==> src/rtl/oven_cook_controller.sv <==
// -----------------------------------------------------------------------------
// oven_cook_controller
//
// Runs one oven cook cycle. A start pulse latches the target temperature
// (clamped to [AMBIENT_TEMP, MAX_TEMP]) and the cook time. The oven then
// preheats to the target, holds it while the cook time counts down, and
// finally sits in DONE with the buzzer on for BUZZ_SECS seconds. Oven
// temperature is simulated: it rises by HEAT_RATE per second while heating
// and falls by COOL_RATE per second otherwise. One-second ticks come from a
// free-running prescaler on clk that restarts whenever a cycle is accepted.
//
// Ports
//   clk            board clock
//   rst_n          synchronous active-low reset
//   start          one-cycle pulse, accepted in IDLE when target_time != 0
//   abort          level, cancels PREHEAT/COOK
//   ack            one-cycle pulse, leaves DONE early
//   target_temp    requested temperature (degrees)
//   target_time    requested cook time (seconds)
//   current_temp   simulated oven temperature (degrees)
//   remaining_time seconds left in COOK
//   heater_on      heater command
//   state          IDLE=0, PREHEAT=1, COOK=2, DONE=3
//   done           high while in DONE
//   buzzer         high during the DONE buzz window
// -----------------------------------------------------------------------------
module oven_cook_controller #(
  parameter int CLKS_PER_SEC = 50000000,
  parameter int AMBIENT_TEMP = 65,
  parameter int MAX_TEMP     = 500,
  parameter int HEAT_RATE    = 25,
  parameter int COOL_RATE    = 5,
  parameter int BUZZ_SECS    = 5
) (
  input  logic        clk,
  input  logic        rst_n,
  input  logic        start,
  input  logic        abort,
  input  logic        ack,
  input  logic [9:0]  target_temp,
  input  logic [12:0] target_time,
  output logic [9:0]  current_temp,
  output logic [12:0] remaining_time,
  output logic        heater_on,
  output logic [1:0]  state,
  output logic        done,
  output logic        buzzer
);

  localparam int PW = (CLKS_PER_SEC > 1) ? $clog2(CLKS_PER_SEC) : 1;
  localparam int BW = (BUZZ_SECS > 0) ? $clog2(BUZZ_SECS + 1) : 1;

  localparam logic [PW-1:0] PRESC_MAX = PW'(CLKS_PER_SEC - 1);
  localparam logic [BW-1:0] BUZZ_LIM  = BW'(BUZZ_SECS);
  localparam logic [BW-1:0] BUZZ_LAST = BW'((BUZZ_SECS > 0) ? BUZZ_SECS - 1 : 0);

  localparam logic [10:0] AMB_T  = 11'(AMBIENT_TEMP);
  localparam logic [10:0] MAX_T  = 11'(MAX_TEMP);
  localparam logic [10:0] HEAT_T = 11'(HEAT_RATE);
  localparam logic [10:0] COOL_T = 11'(COOL_RATE);

  typedef enum logic [1:0] {
    S_IDLE    = 2'd0,
    S_PREHEAT = 2'd1,
    S_COOK    = 2'd2,
    S_DONE    = 2'd3
  } state_t;

  // All temperature arithmetic is 11 bits wide so sums and differences of
  // in-range 10-bit temperatures can never wrap.
  function automatic logic [10:0] clamp_target(input logic [9:0] t);
    logic [10:0] x;
    x = {1'b0, t};
    if (x < AMB_T)      return AMB_T;
    else if (x > MAX_T) return MAX_T;
    else                return x;
  endfunction

  // Rise toward ceil without passing it.
  function automatic logic [10:0] heat_toward(input logic [10:0] cur,
                                              input logic [10:0] ceil);
    logic [10:0] sum;
    sum = cur + HEAT_T;
    return (sum > ceil) ? ceil : sum;
  endfunction

  // Fall toward floor without passing it.
  function automatic logic [10:0] cool_toward(input logic [10:0] cur,
                                              input logic [10:0] floor);
    return (cur >= floor + COOL_T) ? (cur - COOL_T) : floor;
  endfunction

  state_t        state_q, state_d;
  logic [PW-1:0] presc_q, presc_d;
  logic [BW-1:0] buzz_cnt_q, buzz_cnt_d;
  logic [9:0]    temp_q, temp_d;
  logic [9:0]    tgt_temp_q, tgt_temp_d;
  logic [12:0]   tgt_time_q, tgt_time_d;
  logic [12:0]   rem_q, rem_d;
  logic          heater_q, heater_d;
  logic          done_q, done_d;
  logic          buzzer_q, buzzer_d;

  logic        tick;
  logic        accept;
  logic        at_target;
  logic [10:0] temp_nx;
  logic [10:0] tgt_clamped;

  assign tick      = (presc_q == PRESC_MAX);
  assign accept    = (state_q == S_IDLE) && start && (target_time != 13'd0);
  assign at_target = (temp_q >= tgt_temp_q);

  // ---- state and datapath registers ----
  always_ff @(posedge clk) begin
    if (!rst_n) begin
      state_q    <= S_IDLE;
      presc_q    <= '0;
      buzz_cnt_q <= '0;
      temp_q     <= AMB_T[9:0];
      tgt_temp_q <= AMB_T[9:0];
      tgt_time_q <= '0;
      rem_q      <= '0;
      heater_q   <= 1'b0;
      done_q     <= 1'b0;
      buzzer_q   <= 1'b0;
    end else begin
      state_q    <= state_d;
      presc_q    <= presc_d;
      buzz_cnt_q <= buzz_cnt_d;
      temp_q     <= temp_d;
      tgt_temp_q <= tgt_temp_d;
      tgt_time_q <= tgt_time_d;
      rem_q      <= rem_d;
      heater_q   <= heater_d;
      done_q     <= done_d;
      buzzer_q   <= buzzer_d;
    end
  end

  // ---- next-state logic ----
  always_comb begin
    state_d = state_q;
    case (state_q)
      S_IDLE: begin
        if (accept) state_d = S_PREHEAT;
      end
      S_PREHEAT: begin
        if (abort)          state_d = S_IDLE;
        else if (at_target) state_d = S_COOK;
      end
      S_COOK: begin
        if (abort)                         state_d = S_IDLE;
        else if (tick && rem_q <= 13'd1)   state_d = S_DONE;
      end
      S_DONE: begin
        if (ack)                                 state_d = S_IDLE;
        else if (tick && buzz_cnt_q >= BUZZ_LAST) state_d = S_IDLE;
      end
      default: state_d = S_IDLE;
    endcase
  end

  // ---- datapath and registered-output logic ----
  always_comb begin
    presc_d     = (accept || tick) ? '0 : presc_q + 1'b1;
    tgt_temp_d  = tgt_temp_q;
    tgt_time_d  = tgt_time_q;
    rem_d       = rem_q;
    buzz_cnt_d  = '0;
    temp_nx     = {1'b0, temp_q};
    tgt_clamped = clamp_target(target_temp);

    case (state_q)
      S_IDLE: begin
        if (tick) temp_nx = cool_toward({1'b0, temp_q}, AMB_T);
        if (accept) begin
          tgt_temp_d = tgt_clamped[9:0];
          tgt_time_d = target_time;
        end
      end
      S_PREHEAT: begin
        // Abort freezes temperature even on a tick.
        if (abort) begin
          rem_d = '0;
        end else if (at_target) begin
          rem_d = tgt_time_q;
        end else if (tick) begin
          temp_nx = heat_toward({1'b0, temp_q}, {1'b0, tgt_temp_q});
        end
      end
      S_COOK: begin
        if (abort) begin
          rem_d = '0;
        end else if (tick) begin
          rem_d = rem_q - 1'b1;
          if (temp_q < tgt_temp_q)
            temp_nx = heat_toward({1'b0, temp_q}, {1'b0, tgt_temp_q});
          else if (temp_q > tgt_temp_q)
            temp_nx = cool_toward({1'b0, temp_q}, {1'b0, tgt_temp_q});
        end
      end
      S_DONE: begin
        if (tick) begin
          temp_nx    = cool_toward({1'b0, temp_q}, AMB_T);
          buzz_cnt_d = buzz_cnt_q + 1'b1;
        end else begin
          buzz_cnt_d = buzz_cnt_q;
        end
      end
      default: ;
    endcase

    temp_d = temp_nx[9:0];

    // Status flags are derived from the next state/temperature so that the
    // registered outputs always agree with the registered state.
    heater_d = (state_d == S_PREHEAT) ||
               ((state_d == S_COOK) && (temp_d < tgt_temp_d));
    done_d   = (state_d == S_DONE);
    buzzer_d = (state_d == S_DONE) && (buzz_cnt_d < BUZZ_LIM);
  end

  assign current_temp   = temp_q;
  assign remaining_time = rem_q;
  assign heater_on      = heater_q;
  assign state          = state_q;
  assign done           = done_q;
  assign buzzer         = buzzer_q;

endmodule

==> config.mk <==
export PLATFORM = asap7
export DESIGN_NAME = oven_cook_controller
export DESIGN_NICKNAME = d
export VERILOG_FILES = /design/src/rtl/oven_cook_controller.sv
export SDC_FILE = /design/constraint.sdc
export NUM_CORES = 1
export LEC_CHECK = 0
export ABC_AREA = 1
export BUFFER_PORTS_ARGS = -buffer_cell BUFx2_ASAP7_75t_R
export CAP_MARGIN = 20
export CORE_MARGIN = 0.5
export CORE_UTILIZATION = 30
export CORNER = WC
export DETAILED_ROUTE_END_ITERATION = 6
export PLACE_DENSITY = 0.51
export SYNTH_ARGS = -nofsm -noshare
export SYNTH_HDL_FRONTEND = slang
export SYNTH_SLANG_ARGS = --single-unit
==> constraint.sdc <==
# times in ps, capacitances in fF
create_clock -name clk -period 1330 [get_ports clk]
set_input_delay 266 -clock clk [delete_from_list [all_inputs] [get_ports clk]]
set_output_delay 266 -clock clk [all_outputs]
set_load 1 [all_outputs]
Word level (Yosys, flattened, before mapping)
Cells that the tools add are included.
{ "totals": {"elab_cells": 84, "output_inout_bits": 28, "inputBits": 28, "ff_bits": 80} }
{ "op_classes": {"n_reduce_logical": 15, "mux": 31, "n_bitwise": 1, "add_sub_neg": 6, "n_eq_ne": 9, "order_cmp": 12} }
{ "op_table": {"columns": ["operator", "count"], "rows": [
  ["$mux W10", 15],
  ["$mux W13", 4],
  ["$pmux W10 S3", 1],
  ["$add A26 B1 Y26 const B", 1],
  ["$eq A26 B26 Y1 const B", 1],
  ["$pmux W13 S2", 1],
  ["$lt A10 B10 Y1", 2],
  ["$mux W2", 7],
  ["$le A13 B1 Y1 const B", 1],
  ["$reduce_bool A13 Y1", 1],
  ["$sub A13 B1 Y13 const B", 1],
  ["$add A10 B3 Y11 const B", 1],
  ["$add A10 B5 Y11 const B", 1],
  ["$ge A10 B11 Y1", 1],
  ["$gt A11 B10 Y1", 1],
  ["$ge A10 B10 Y1", 1],
  ["$ge A10 B7 Y1 const B", 1],
  ["$gt A10 B10 Y1", 1],
  ["$gt A10 B9 Y1 const B", 1],
  ["$lt A10 B7 Y1 const B", 1],
  ["$sub A10 B3 Y10 const B", 1],
  ["$eq A2 B2 Y1 const B", 4],
  ["$pmux W2 S4", 1],
  ["$logic_and A1 B1 Y1", 6],
  ["13 further kinds", 18]
]} }

Longest topological paths before layout
Gate-level depths: netlist (run 1).
{ "depth": {"word_depth": 11, "ltp_mapped": 25, "depth_no_buf": 23} }

Least setup slack after synthesis (run 1)
No wires, ideal clock.
{ "synth_path": {"kind": "register to register", "from": "register temp_q[3], in the netlist current_temp[3]", "to": "register heater_q, in the netlist heater_on", "path_stages_with_launch": 26, "n_path_buf": 2, "arrival_ps": 778.5, "slack_ps": 521.5, "required_time_ps": 1300.0, "synth_period_minus_slack_ps": 808.5, "path_cell_list": "DFFHQNx1 > BUFx12f > NAND2x2 > INVx3 > AOI21x1 > NAND2x2 > INVx4 > FAx1 > INVx1 > OAI21x1 > AOI21x1 > NAND2x2 > NOR2x1 > NOR2x1 > AOI21x1 > BUFx6f > NAND2x2 > NAND3x1 > AOI21x1 > INVx2 > OAI21x1 > NAND2x1 > NOR2x1 > NAND3x1 > OAI21x1 > AOI21x1"} }
{ "synth_between": {"elab_chain_cells": 10, "word_cells_on_any_way": 28, "cone_classes": "add/sub (2); order compare (7); eq/ne (2); mux (15); reduce/logical (2)"} }
{ "synth_lines": {"columns": ["element", "line", "text"], "rows": [
  ["start: declaration", "96", "logic [9:0] temp_q, temp_d;"],
  ["start signal: assignment", "120", "temp_q <= AMB_T[9:0];"],
  ["start signal: assignment", "131", "temp_q <= temp_d;"],
  ["$add A10 B5 Y11 (tied with other cells)", "83", "sum = cur + HEAT_T;"],
  ["$gt A11 B10 Y1 / $mux W10 (equally long branches)", "84, 90", null],
  ["$mux W10 (on tied branches)", "84, 199", null],
  ["$mux W10 (on tied branches)", "188, 197", null],
  ["$mux W10 (on tied branches)", "186, 195", null],
  ["$mux W10 (on tied branches)", "184, 193", null],
  ["$pmux W10 S3", "174", "case (state_q)"],
  ["$lt A10 B10 Y1", "219", "((state_d == S_COOK) && (temp_d < tgt_temp_d));"],
  ["$logic_and A1 B1 Y1", "219", null],
  ["$logic_or A1 B1 Y1 (*)", "218", "heater_d = (state_d == S_PREHEAT) ||"],
  ["end signal: assignment", "135", "heater_q <= heater_d;"],
  ["end: declaration", "100", "logic heater_q, heater_d;"]
]} }
Mark *: on every way between the ends. The rest lies on a longest branch, timed or not.
A chain may end at the register's enable or synchronous reset.

Worst setup path in the final report (run 1)
{ "layout_path": {"from": "register temp_q[0], in the netlist current_temp[0]", "to": "register heater_q, in the netlist heater_on"} }
Same word-level chain as after synthesis.

==> flow_metrics.env, run 1 <==
export IMPL_yosys_area_share_simple_pct=31.5
export IMPL_num_vias=7676
export IMPL_power_share_switching_pct=33.8
export IMPL_firstDrtPassIters=4
export IMPL_r2r_cells=22
export IMPL_die_width_um=19.7
export IMPL_diodes=0
export IMPL_clock_sinks=80
export IMPL_die_area_um2=390
export IMPL_clk_pin_slew_worst_paths_ps=43
export IMPL_critPathTopFamily="compound AO/OA/AOI/OAI gates"
export IMPL_post_drt_wl_per_cell_um=2.10
export IMPL_yosysMostFrequentCell="INVx1"
export IMPL_reg2reg_from="current_temp[0]$_SDFF_PN1_"
export IMPL_cp_data_required_time_ps=1408
export IMPL_synthTopCellsByCount="INVx1 (148), NOR2x1 (97), NAND2x1 (85), DFFHQNx1 (80), OA21x2 (66)"
export IMPL_place_gp_congestion=0.560
export IMPL_hold_end="presc_q[22]$_SDFF_PP0_"
export IMPL_max_freq_mhz=985
export IMPL_path_cells="INVx2 > NAND2x1 > AOI21x1 > NAND2x2 > INVx4 > FAx1 > INVx1 > OAI21x1 > AOI21x1 > NAND2x2 > NOR2x1 > NOR2x1 > AOI21x1 > AOI21x1 > NAND2x1 > AOI21x1 > NAND2x1 > XOR2x2 > NOR2x1 > NAND3x1 > OAI21x1 > AOI21x1"
export IMPL_synth_comb_area_leader="simple AND/OR/NAND/NOR gates"
export IMPL_endpoint_kind="register"
export IMPL_synthesis_nets=988
export IMPL_syn_cell_area_um2=105
export IMPL_crit_type="register to register"
export IMPL_cts_made_buffers=9
export IMPL_synthAdderAreaFrac_pct=0.885
export IMPL_irDropWorstVdd_mv=0.453
export IMPL_crit_top_cell="AOI21x1"
export IMPL_synthTopCellsByArea="DFFHQNx1 (22%), NOR2x1 (8.0%), NAND2x1 (7.1%)"
export IMPL_m4_length_um=103
export IMPL_area_delta_synth_final_pct=6.12
export IMPL_critPathMaxStageDelay_ps=166
export IMPL_r2r_end="heater_on$_SDFF_PN0_"
export IMPL_routed_wl_um=2350
export IMPL_power_density_nw_per_um2=1480
export IMPL_rows=69
export IMPL_p_int_w=0.000108
export IMPL_grt_pass1_vias=7116
export IMPL_htreeDepth=3
export IMPL_seqPwrFrac_pct=38.6
export IMPL_final_antenna_net_count=0
export IMPL_ys_ff_latch=80
export IMPL_yosysSeqAreaShare_pct=22.1
export IMPL_yosys_warnings=1
export IMPL_power_total_w=0.000165
export IMPL_p_sw_w=0.0000557
export IMPL_clk_latency_ps=98
export IMPL_rsz0062_at_grt="no"
export IMPL_min_period_ps=1015
export IMPL_fin_crit_sh_pct=76.4
export IMPL_skew_ps=8.65
export IMPL_boundaryPins=56
export IMPL_post_cts_resized=0
export IMPL_finalHoldViolCount=0
export IMPL_dp_final_hpwl_um=1830
export IMPL_grt_start_max_net_pins=27
export IMPL_synth_top_area_cell="DFFHQNx1"
export IMPL_grt_remaining_overflow=0
export IMPL_cp_num_buf_inv=3
export IMPL_wl_m2_um=1020
export IMPL_cts_tree="built"
export IMPL_min_path_type="register to register"
export IMPL_ctsHoldBuffers=0
export IMPL_io_buffer_count=55
export IMPL_drive_gt1_share_pct=27.0
export IMPL_synth_xor_area_share_pct=4.71
export IMPL_start_util_pct=30.3
export IMPL_min_path_cells=1
export IMPL_avgSynthCellArea_um2=0.110
export IMPL_grt_pass1_wl_um=3640
export IMPL_ys_flop_type="DFFHQNx1"
export IMPL_cp_slowest_cell="DFFHQNx1"
export IMPL_startpoint_type="register"
export IMPL_r2r_slack_ps=315
export IMPL_fin_nets=1007
export IMPL_async_reset_ff_share_pct=0
export IMPL_p_comb_share_pct=32.1
export IMPL_max_slew_margin_pct=24.2
export IMPL_worstMarginPinSlew_ps=243
export IMPL_clk_path_buf_depth=2
export IMPL_drc=0
export IMPL_synthDistinctLibCells=40
export IMPL_first_iter_violations=141
export IMPL_setup_viol=0
export IMPL_status="complete, no violations"
export IMPL_worst_path_max_fanout=12
export IMPL_p_leak_nw=1410
export IMPL_slew_violations=0
export IMPL_synth_top_area_share_pct=22.1
export IMPL_core_area_um2=348
export IMPL_synthCells=958
export IMPL_dr_wl_m3_um=1180
export IMPL_clkPwrFrac_pct=29.3
export IMPL_hold_slack_ps=79.6
export IMPL_crit_start="current_temp[0]$_SDFF_PN1_"
export IMPL_synth_compound_area_share_pct=29.0
export IMPL_viasPerCell=6.85
export IMPL_worstPathArrival_ps=1093
export IMPL_die_h_um=19.7
export IMPL_postCtsSetupBuffers=0
export IMPL_setup_tns_ps=0
export IMPL_cts_root_buf="BUFx4"
export IMPL_grt_total_usage_pct=7.42
export IMPL_cap_violations=0
export IMPL_hp_start="presc_q[22]$_SDFF_PP0_"
## placed cells by master (no fill, tap or decap), types with 2 or more instances in the layout
master and n:
AND2x2 41, OR3x1 12, OR4x1 5, AND5x1 4, BUFx4 9, AND4x1 6, OR2x2 4, OR5x1 2
NOR2x1 97, INVx2 14, NOR3x1 4, XOR2x2 29, AO32x1 3, DFFHQNx1 80, CKINVDCx5p33 2, OA21x2 66
NAND2x1 85, BUFx24 2, OAI22x1 2, OAI21x1 61, INVx3 4, FAx1 2, INVx1 148, BUFx2 61
AND3x1 49, AOI22x1 2, AO21x1 53, AO221x1 11, AOI21x1 63, XNOR2x2 2, MAJx2 4, NAND3x1 24
OA211x2 13, NAND2x2 10, AO22x1 2
## sequential cells by signal, summed over array words and instances, names as in the netlist
name            cells
tgt_temp_q         10
state               2
buzz_cnt_q          3
remaining_time     13
current_temp       10
presc_q            26
buzzer              1
done                1
tgt_time_q         13
heater_on           1
## how the worst max path moves through the flow
stage / end / slack [ps] / depth (start not counted)
5_1_grt: heater_on$_SDFF_PN0_ / 275 / 22
6_report: heater_on$_SDFF_PN0_ / 315 / 22
4_1_cts: heater_on$_SDFF_PN0_ / 314 / 22
2_1_floorplan: heater_on$_SDFF_PN0_ / 522 / 25
3_5_place_dp: heater_on$_SDFF_PN0_ / 321 / 22
3_3_place_gp: heater_on$_SDFF_PN0_ / 326 / 22
## power by group through the flow
stage | logic (W) | registers (W) | clock network (W)
finish | 0.0000531 | 0.0000637 | 0.0000483
global route | 0.0000558 | 0.0000639 | 0.0000508
CTS | 0.0000533 | 0.0000637 | 0.0000490
detailed placement | 0.0000532 | 0.0000661 | 0
global placement | 0.0000533 | 0.0000661 | 0
floorplan | 0.0000488 | 0.0000641 | 0
## stage by stage
stage	area (µm²)	worst slack [ps]	cells	utilization, %
6_report	112	315	1120	32.2
5_1_grt	112	275	1120	32.2
4_1_cts	112	314	1120	32.2
3_5_place_dp	109	321	1104	31.3
3_3_place_gp	109	326	1104	31.3
2_1_floorplan	105	522	958	-
## routing by layer
layer / vias to the layer above / part of all wire, % / track usage, %
M7: - / 0 / 0
M6: 0 / 0 / 0
M5: 0 / 2.0 / 1.25
M4: 60 / 4.4 / 1.58
M3: 291 / 50 / 15.5
M2: 4171 / 43 / 17.5
M1: 3154 / - / -
## cell families (layout without fill, tap and decap cells)
logic type,count (synthesis),after routing
compound gates,278,278
buf+inv,219,243
fa+ha+maj,6,6
flops,80,80
simple gates,344,344
xor+xnor,31,31
## final cells by class
| cell class | count | area, µm² |
|---|---|---|
| Multi-Input combinational cell | 659 | 69.7 |
| Timing Repair Buffer | 61 | 4.45 |
| Inverter | 166 | 7.60 |
| Clock inverter | 4 | 0.831 |
| Clock buffer | 12 | 2.00 |
| Fill cell | 1732 | 236 |
| Sequential cell | 80 | 23.3 |
| Tap cell | 138 | 4.02 |
Power figures use the tool's default switching activity.
==> run 2: changes to the inputs <==
--- a/config.mk
+++ b/config.mk
@@ -5,14 +5,14 @@
 export SDC_FILE = /design/constraint.sdc
 export NUM_CORES = 1
 export LEC_CHECK = 0
-export ABC_AREA = 1
+export ABC_AREA = 0
 export BUFFER_PORTS_ARGS = -buffer_cell BUFx2_ASAP7_75t_R
 export CAP_MARGIN = 20
 export CORE_MARGIN = 0.5
 export CORE_UTILIZATION = 30
 export CORNER = WC
 export DETAILED_ROUTE_END_ITERATION = 6
-export PLACE_DENSITY = 0.51
+export PLACE_DENSITY = 0.5
 export SYNTH_ARGS = -nofsm -noshare
 export SYNTH_HDL_FRONTEND = slang
 export SYNTH_SLANG_ARGS = --single-unit
==> constraint.sdc (replaced) <==
# times in ps, capacitances in fF
create_clock -name clk -period 1020 [get_ports clk]
set_input_delay 204 -clock clk [delete_from_list [all_inputs] [get_ports clk]]
set_output_delay 204 -clock clk [all_outputs]
set_load 1 [all_outputs]
==> run 2 against run 1 <==
Sequential share of layout area shrank 0.54 points. Flip-flop and latch count unchanged. Final cell count decreased by 2.4%.
==> flow_metrics.env, run 2 <==
export IMPL_max_slew_margin_pct=18.7
export IMPL_die_width_um=20.1
export IMPL_cp_data_required_time_ps=1114
export IMPL_registers_top_by_ff_count="presc_q"
export IMPL_power_total_w=0.000205
export IMPL_rsz0062_at_grt="no"
export IMPL_grt_pass1_wl_um=4620
export IMPL_p_leak_nw=1500
export IMPL_firstDrtPassIters=3
export IMPL_start_util_pct=30.4
export IMPL_worstMarginPinSlew_ps=260
export IMPL_dpl_cell_area_um2=113
export IMPL_place_gp_congestion=0.607
export IMPL_skew_ps=6.91
export IMPL_crit_top_cell="OA211x2"
export IMPL_most_common_layout_cells="NAND2x1 (89), BUFx2 (84), DFFHQNx1 (80)"
export IMPL_drc=0
export IMPL_drive_gt1_share_pct=35.4
export IMPL_top_layer_used="M5"
export IMPL_viasPerCell=8.29
export IMPL_mostFrequentLayoutCell="NAND2x1"
export IMPL_io_buffer_count=55
export IMPL_critPathMaxStageDelay_ps=135
export IMPL_min_path_type="register to register"
export IMPL_worst_path_max_fanout=8
export IMPL_cp_slowest_cell="DFFHQNx1"
export IMPL_async_reset_ff_share_pct=0
export IMPL_setup_viol=0
export IMPL_critPathTopFamily="compound AO/OA/AOI/OAI gates"
export IMPL_ys_ff_latch=80
export IMPL_crit_type="register to register"
export IMPL_clk_pin_slew_worst_paths_ps=41
export IMPL_synth_top_area_share_pct=21.4
export IMPL_ys_flop_type="DFFHQNx1"
export IMPL_routed_wl_um=3150
export IMPL_wl_m2_um=1260
export IMPL_nFillCells=1751
export IMPL_yosysSeqAreaShare_pct=21.4
export IMPL_rows=70
export IMPL_dp_cells=1077
export IMPL_grt_total_usage_pct=9.24
export IMPL_num_vias=9064
export IMPL_synthTopCellsByCount="NAND2x1 (89), DFFHQNx1 (80), BUFx2 (74), AND3x1 (61), OR3x1 (61)"
export IMPL_postCtsSetupBuffers=0
export IMPL_startpoint_type="register"
export IMPL_hold_slack_ps=97.5
export IMPL_multi_input_area_um2=76.6
export IMPL_boundaryPins=56
export IMPL_setup_tns_ps=0
export IMPL_m4_length_um=298
export IMPL_synthCells=935
export IMPL_post_cts_resized=0
export IMPL_min_period_ps=964
export IMPL_post_drt_wl_per_cell_um=2.88
export IMPL_grt_remaining_overflow=0
export IMPL_irDropWorstVdd_mv=0.595
export IMPL_clock_sinks=80
export IMPL_cts_root_buf="BUFx4"
export IMPL_synthesis_nets=965
export IMPL_power_density_nw_per_um2=1790
export IMPL_ctsHoldBuffers=0
export IMPL_yosys_warnings=1
export IMPL_fin_area_um2=115
export IMPL_fin_crit_sh_pct=94.5
export IMPL_die_area_um2=403
export IMPL_worstPathArrival_ps=1058
export IMPL_first_iter_violations=194
export IMPL_cts_tree="built"
export IMPL_synth_top_area_cell="DFFHQNx1"
export IMPL_core_area_um2=359
export IMPL_dr_wl_m3_um=1540
export IMPL_avgSynthCellArea_um2=0.117
export IMPL_fin_nets=978
export IMPL_status="complete, no violations"
export IMPL_stdcell_count=1093
export IMPL_synthTopCellsByArea="DFFHQNx1 (21%), NAND2x1 (7.1%), XNOR2x2 (5.4%)"
export IMPL_max_freq_mhz=1040
export IMPL_synthDistinctLibCells=43
export IMPL_grt_start_max_net_pins=32
export IMPL_die_h_um=20.1
export IMPL_htreeDepth=3
export IMPL_clk_path_buf_depth=2
export IMPL_largest_reg_flops=26
export IMPL_slew_violations=0
export IMPL_dp_final_hpwl_um=2420
export IMPL_path_cells="OAI21x1 > AND5x2 > FAx1 > AOI21x1 > AND4x1 > AOI211x1 > AO21x1 > OR4x1 > OA211x2 > OA211x2 > OA222x2 > OR3x1 > AO21x1 > OA211x2"
export IMPL_cp_num_buf_inv=0
export IMPL_area_delta_synth_final_pct=5.23
export IMPL_final_antenna_net_count=0
export IMPL_syn_cell_area_um2=109
export IMPL_grt_pass1_vias=7964
export IMPL_cap_violations=0
export IMPL_yosysMostFrequentCell="NAND2x1"
export IMPL_diodes=0
export IMPL_endpoint_kind="register"
export IMPL_cts_made_buffers=9
export IMPL_regArea_um2=23.3
export IMPL_finalHoldViolCount=0
export IMPL_clk_latency_ps=97
[run 2: stage by stage]
stage	utilization, %	setup slack, ps
after detailed placement	31.4	66.8
after CTS	32.0	57.4
after floorplan	-	96.1
final	32.0	56.4
after global routing	32.0	18.4
after global placement	31.4	58.1
[run 2: cell type report]
cell class                      count  area share (%)
Timing Repair Buffer               86            5.49
Tap cell                          140            3.55
Clock buffer                       12            1.14
Sequential cell                    80            20.3
Inverter                           60            2.31
Clock inverter                      4           0.546
Multi-Input combinational cell    711            66.7
[run 2: layer usage]
layer / vias up / track usage [%]
M5: 0 / 1.72
M1: 3368 / -
M3: 565 / 18.6
M2: 5064 / 21.5
M7: - / 0
M6: 0 / 0
M4: 67 / 3.05
[run 2: worst paths after layout]
path / from / to / slack, ps / cells past startpoint
max: tgt_temp_q[2]$_SDFF_PN0_ / heater_on$_SDFF_PN0_ / 56 / 14
min: presc_q[3]$_SDFF_PP0_ / presc_q[3]$_SDFF_PP0_ / 97 / 2
max reg2reg: tgt_temp_q[2]$_SDFF_PN0_ / heater_on$_SDFF_PN0_ / 56 / 14
min reg2reg: presc_q[3]$_SDFF_PP0_ / presc_q[3]$_SDFF_PP0_ / 97 / 2
[run 2: kinds of logic (layout without fill, tap and decap cells)]
group	after synthesis	after routing	share of synthesized area, %
xor gates and xnor gates	45	45	6.62
and+or+nand+nor	407	407	34.9
buffers and inverters	144	162	8.49
AOI/OAI and AO/OA	256	256	28.2
DFF	80	80	21.4
adders and majority gates	3	3	0.494
[run 2: report_power, final]
group | total [W] | switching (W) | internal (W)
clock network | 0.0000487 | 0.0000288 | 0.0000199
registers | 0.0000826 | 0.00000469 | 0.0000777
logic | 0.0000739 | 0.0000396 | 0.0000331
total | 0.000205 | 0.0000730 | 0.000131
[run 2: worst reg2reg max path: cells and delay by family (launching register included)]
kind,cells,stage delay [ps]
simple gates,4,274
flops,1,135
fa+ha+maj,1,131
compound gates,9,422
==> run 3: changes to the inputs <==
--- a/config.mk
+++ b/config.mk
@@ -5,14 +5,13 @@
 export SDC_FILE = /design/constraint.sdc
 export NUM_CORES = 1
 export LEC_CHECK = 0
-export ABC_AREA = 0
+export ABC_AREA = 1
 export BUFFER_PORTS_ARGS = -buffer_cell BUFx2_ASAP7_75t_R
-export CAP_MARGIN = 20
 export CORE_MARGIN = 0.5
 export CORE_UTILIZATION = 30
 export CORNER = WC
 export DETAILED_ROUTE_END_ITERATION = 6
-export PLACE_DENSITY = 0.5
+export PLACE_DENSITY = 0.51
 export SYNTH_ARGS = -nofsm -noshare
 export SYNTH_HDL_FRONTEND = slang
 export SYNTH_SLANG_ARGS = --single-unit
==> run 3 against run 2 <==
Register-to-register slack better by 49 ps. Hold slack got worse by 19 ps. Global-route usage is 1.7 points lower. Non-clock buffer count shrank 8. Sequential share of layout area is 0.41 points higher. Clock power increased by 23%. Maximum frequency rose by 5.3%. Count of clock-buffer cells in the layout is 1 lower. Cell area fell by 2.0%. Final cell count is 4.0% higher. Total power is 3.8% higher. Critical path type unchanged. Critical endpoint unchanged. Largest power group unchanged.
==> flow_metrics.env, run 3 (synthesis results as in run 1) <==
export IMPL_status="complete, no violations"
export IMPL_cts_root_buf="BUFx4"
export IMPL_cp_data_required_time_ps=1102
export IMPL_cts_made_buffers=9
export IMPL_worstPathArrival_ps=997
export IMPL_clk_pin_slew_worst_paths_ps=44
export IMPL_boundaryPins=56
export IMPL_slew_violations=0
export IMPL_mostFrequentLayoutCell="INVx1"
export IMPL_core_area_um2=348
export IMPL_drive_gt1_share_pct=28.2
export IMPL_num_vias=7854
export IMPL_fin_util_pct=32.4
export IMPL_worstMarginPinSlew_ps=240
export IMPL_viasPerCell=6.91
export IMPL_grt_pass1_wl_um=3670
export IMPL_die_h_um=19.7
export IMPL_die_width_um=19.7
export IMPL_power_density_nw_per_um2=1890
export IMPL_fin_crit_sh_pct=89.7
export IMPL_crit_top_cell="AOI21x1"
export IMPL_cp_num_buf_inv=3
export IMPL_irDropWorstVdd_mv=0.885
export IMPL_postCtsSetupBuffers=0
export IMPL_post_drt_wl_per_cell_um=2.08
export IMPL_registers_top_by_ff_count="presc_q"
export IMPL_critPathMaxStageDelay_ps=112
export IMPL_firstDrtPassIters=4
export IMPL_endpoint_kind="register"
export IMPL_critPathTopFamily="compound AO/OA/AOI/OAI gates"
export IMPL_largest_reg_flops=26
export IMPL_grt_use_m4_pct=1.46
export IMPL_grt_remaining_overflow=0
export IMPL_io_buffer_count=55
export IMPL_rsz0062_at_grt="no"
export IMPL_setup_tns_ps=0
export IMPL_top_usage_layer="M2"
export IMPL_dp_final_hpwl_um=1870
export IMPL_max_freq_mhz=1090
export IMPL_grt_use_m2_pct=18.3
export IMPL_routed_wl_um=2370
export IMPL_hold_slack_ps=78.5
export IMPL_first_iter_violations=158
export IMPL_final_antenna_net_count=0
export IMPL_min_period_ps=915
export IMPL_most_common_layout_cells="INVx1 (148), NOR2x1 (97), NAND2x1 (85)"
export IMPL_finalHoldViolCount=0
export IMPL_p_leak_nw=1440
export IMPL_startpoint_type="register"
export IMPL_htreeDepth=3
export IMPL_worst_path_max_fanout=11
export IMPL_post_cts_resized=0
export IMPL_start_util_pct=30.3
export IMPL_area_delta_synth_final_pct=6.80
export IMPL_place_gp_congestion=0.564
export IMPL_gr_usage_m3_pct=15.3
export IMPL_min_path_type="register to register"
export IMPL_r2r_slack_ps=105
export IMPL_grt_pass1_vias=7127
export IMPL_ctsHoldBuffers=0
export IMPL_cap_violations=0
export IMPL_clk_latency_ps=99
export IMPL_clock_sinks=80
export IMPL_skew_ps=9.14
export IMPL_max_slew_margin_pct=24.9
export IMPL_grt_start_max_net_pins=33
export IMPL_cts_tree="built"
export IMPL_rows=69
export IMPL_nFillCells=1755
export IMPL_crit_type="register to register"
export IMPL_grt_total_usage_pct=7.51
export IMPL_drc=0
export IMPL_path_cells="NAND2x2 > INVx3 > AOI21x1 > NAND2x2 > INVx4 > FAx1 > INVx1 > OAI21x1 > AOI21x1 > NAND2x2 > NOR2x1 > NOR2x1 > AOI21x1 > AOI21x1 > NAND2x1 > AOI21x1 > NAND2x1 > XOR2x2 > NOR2x1 > NAND3x1 > OAI21x1 > AOI21x1"
export IMPL_setup_viol=0
export IMPL_diodes=0
export IMPL_fin_nets=1024
export IMPL_die_area_um2=390
export IMPL_cp_slowest_cell="AOI21x1"
export IMPL_clk_path_buf_depth=2
-- run 3: changes by cell type in the layout (fill, tap and decap cells not counted), moves of 34 or more --
cell and delta:
OAI21x1 +42, INVx1 +90, OA211x2 -34, AOI21x1 +42, OR3x1 -49, XNOR2x2 -35
NOR2x1 +60
-- run 3: per-stage QoR --
stage	cell area (µm²)	instances	total power, W	setup WS, ps
after floorplan	105	958	0.000147	212
after global placement	110	1121	0.000156	119
after detailed placement	110	1121	0.000156	110
after CTS	113	1137	0.000215	101
after global routing	113	1137	0.000220	58.0
final	113	1137	0.000213	105
-- run 3: layer usage --
layer  vias up  wire, µm
M7           -         0
M2        4319      1030
M4          64       113
M6           0         0
M5           0        52
M1        3187         -
M3         284      1170
-- run 3: worst paths after layout --
check                                   from                endpoint  depth (start not counted)
hold reg to reg       presc_q[22]$_SDFF_PP0_  presc_q[22]$_SDFF_PP0_                          1
hold / removal        presc_q[22]$_SDFF_PP0_  presc_q[22]$_SDFF_PP0_                          1
setup / recovery  current_temp[3]$_SDFF_PN0_    heater_on$_SDFF_PN0_                         22
setup reg to reg  current_temp[3]$_SDFF_PN0_    heater_on$_SDFF_PN0_                         22
-- run 3: power by group --
part	leakage, nW	switching [W]	internal [W]
clock network	43.5	0.0000295	0.0000304
registers	213	0.00000314	0.0000780
logic	1180	0.0000404	0.0000302
-- run 3: final cells by class --
type | instances | area (µm²) | area share [%]
multi-input combinational | 659 | 69.7 | 61.9
sequential | 80 | 23.3 | 20.7
inverter | 166 | 7.60 | 6.74
timing repair buffer | 78 | 5.69 | 5.05
tap | 138 | 4.02 | 3.57
clock buffer | 11 | 1.79 | 1.59
clock inverter | 5 | 0.510 | 0.453
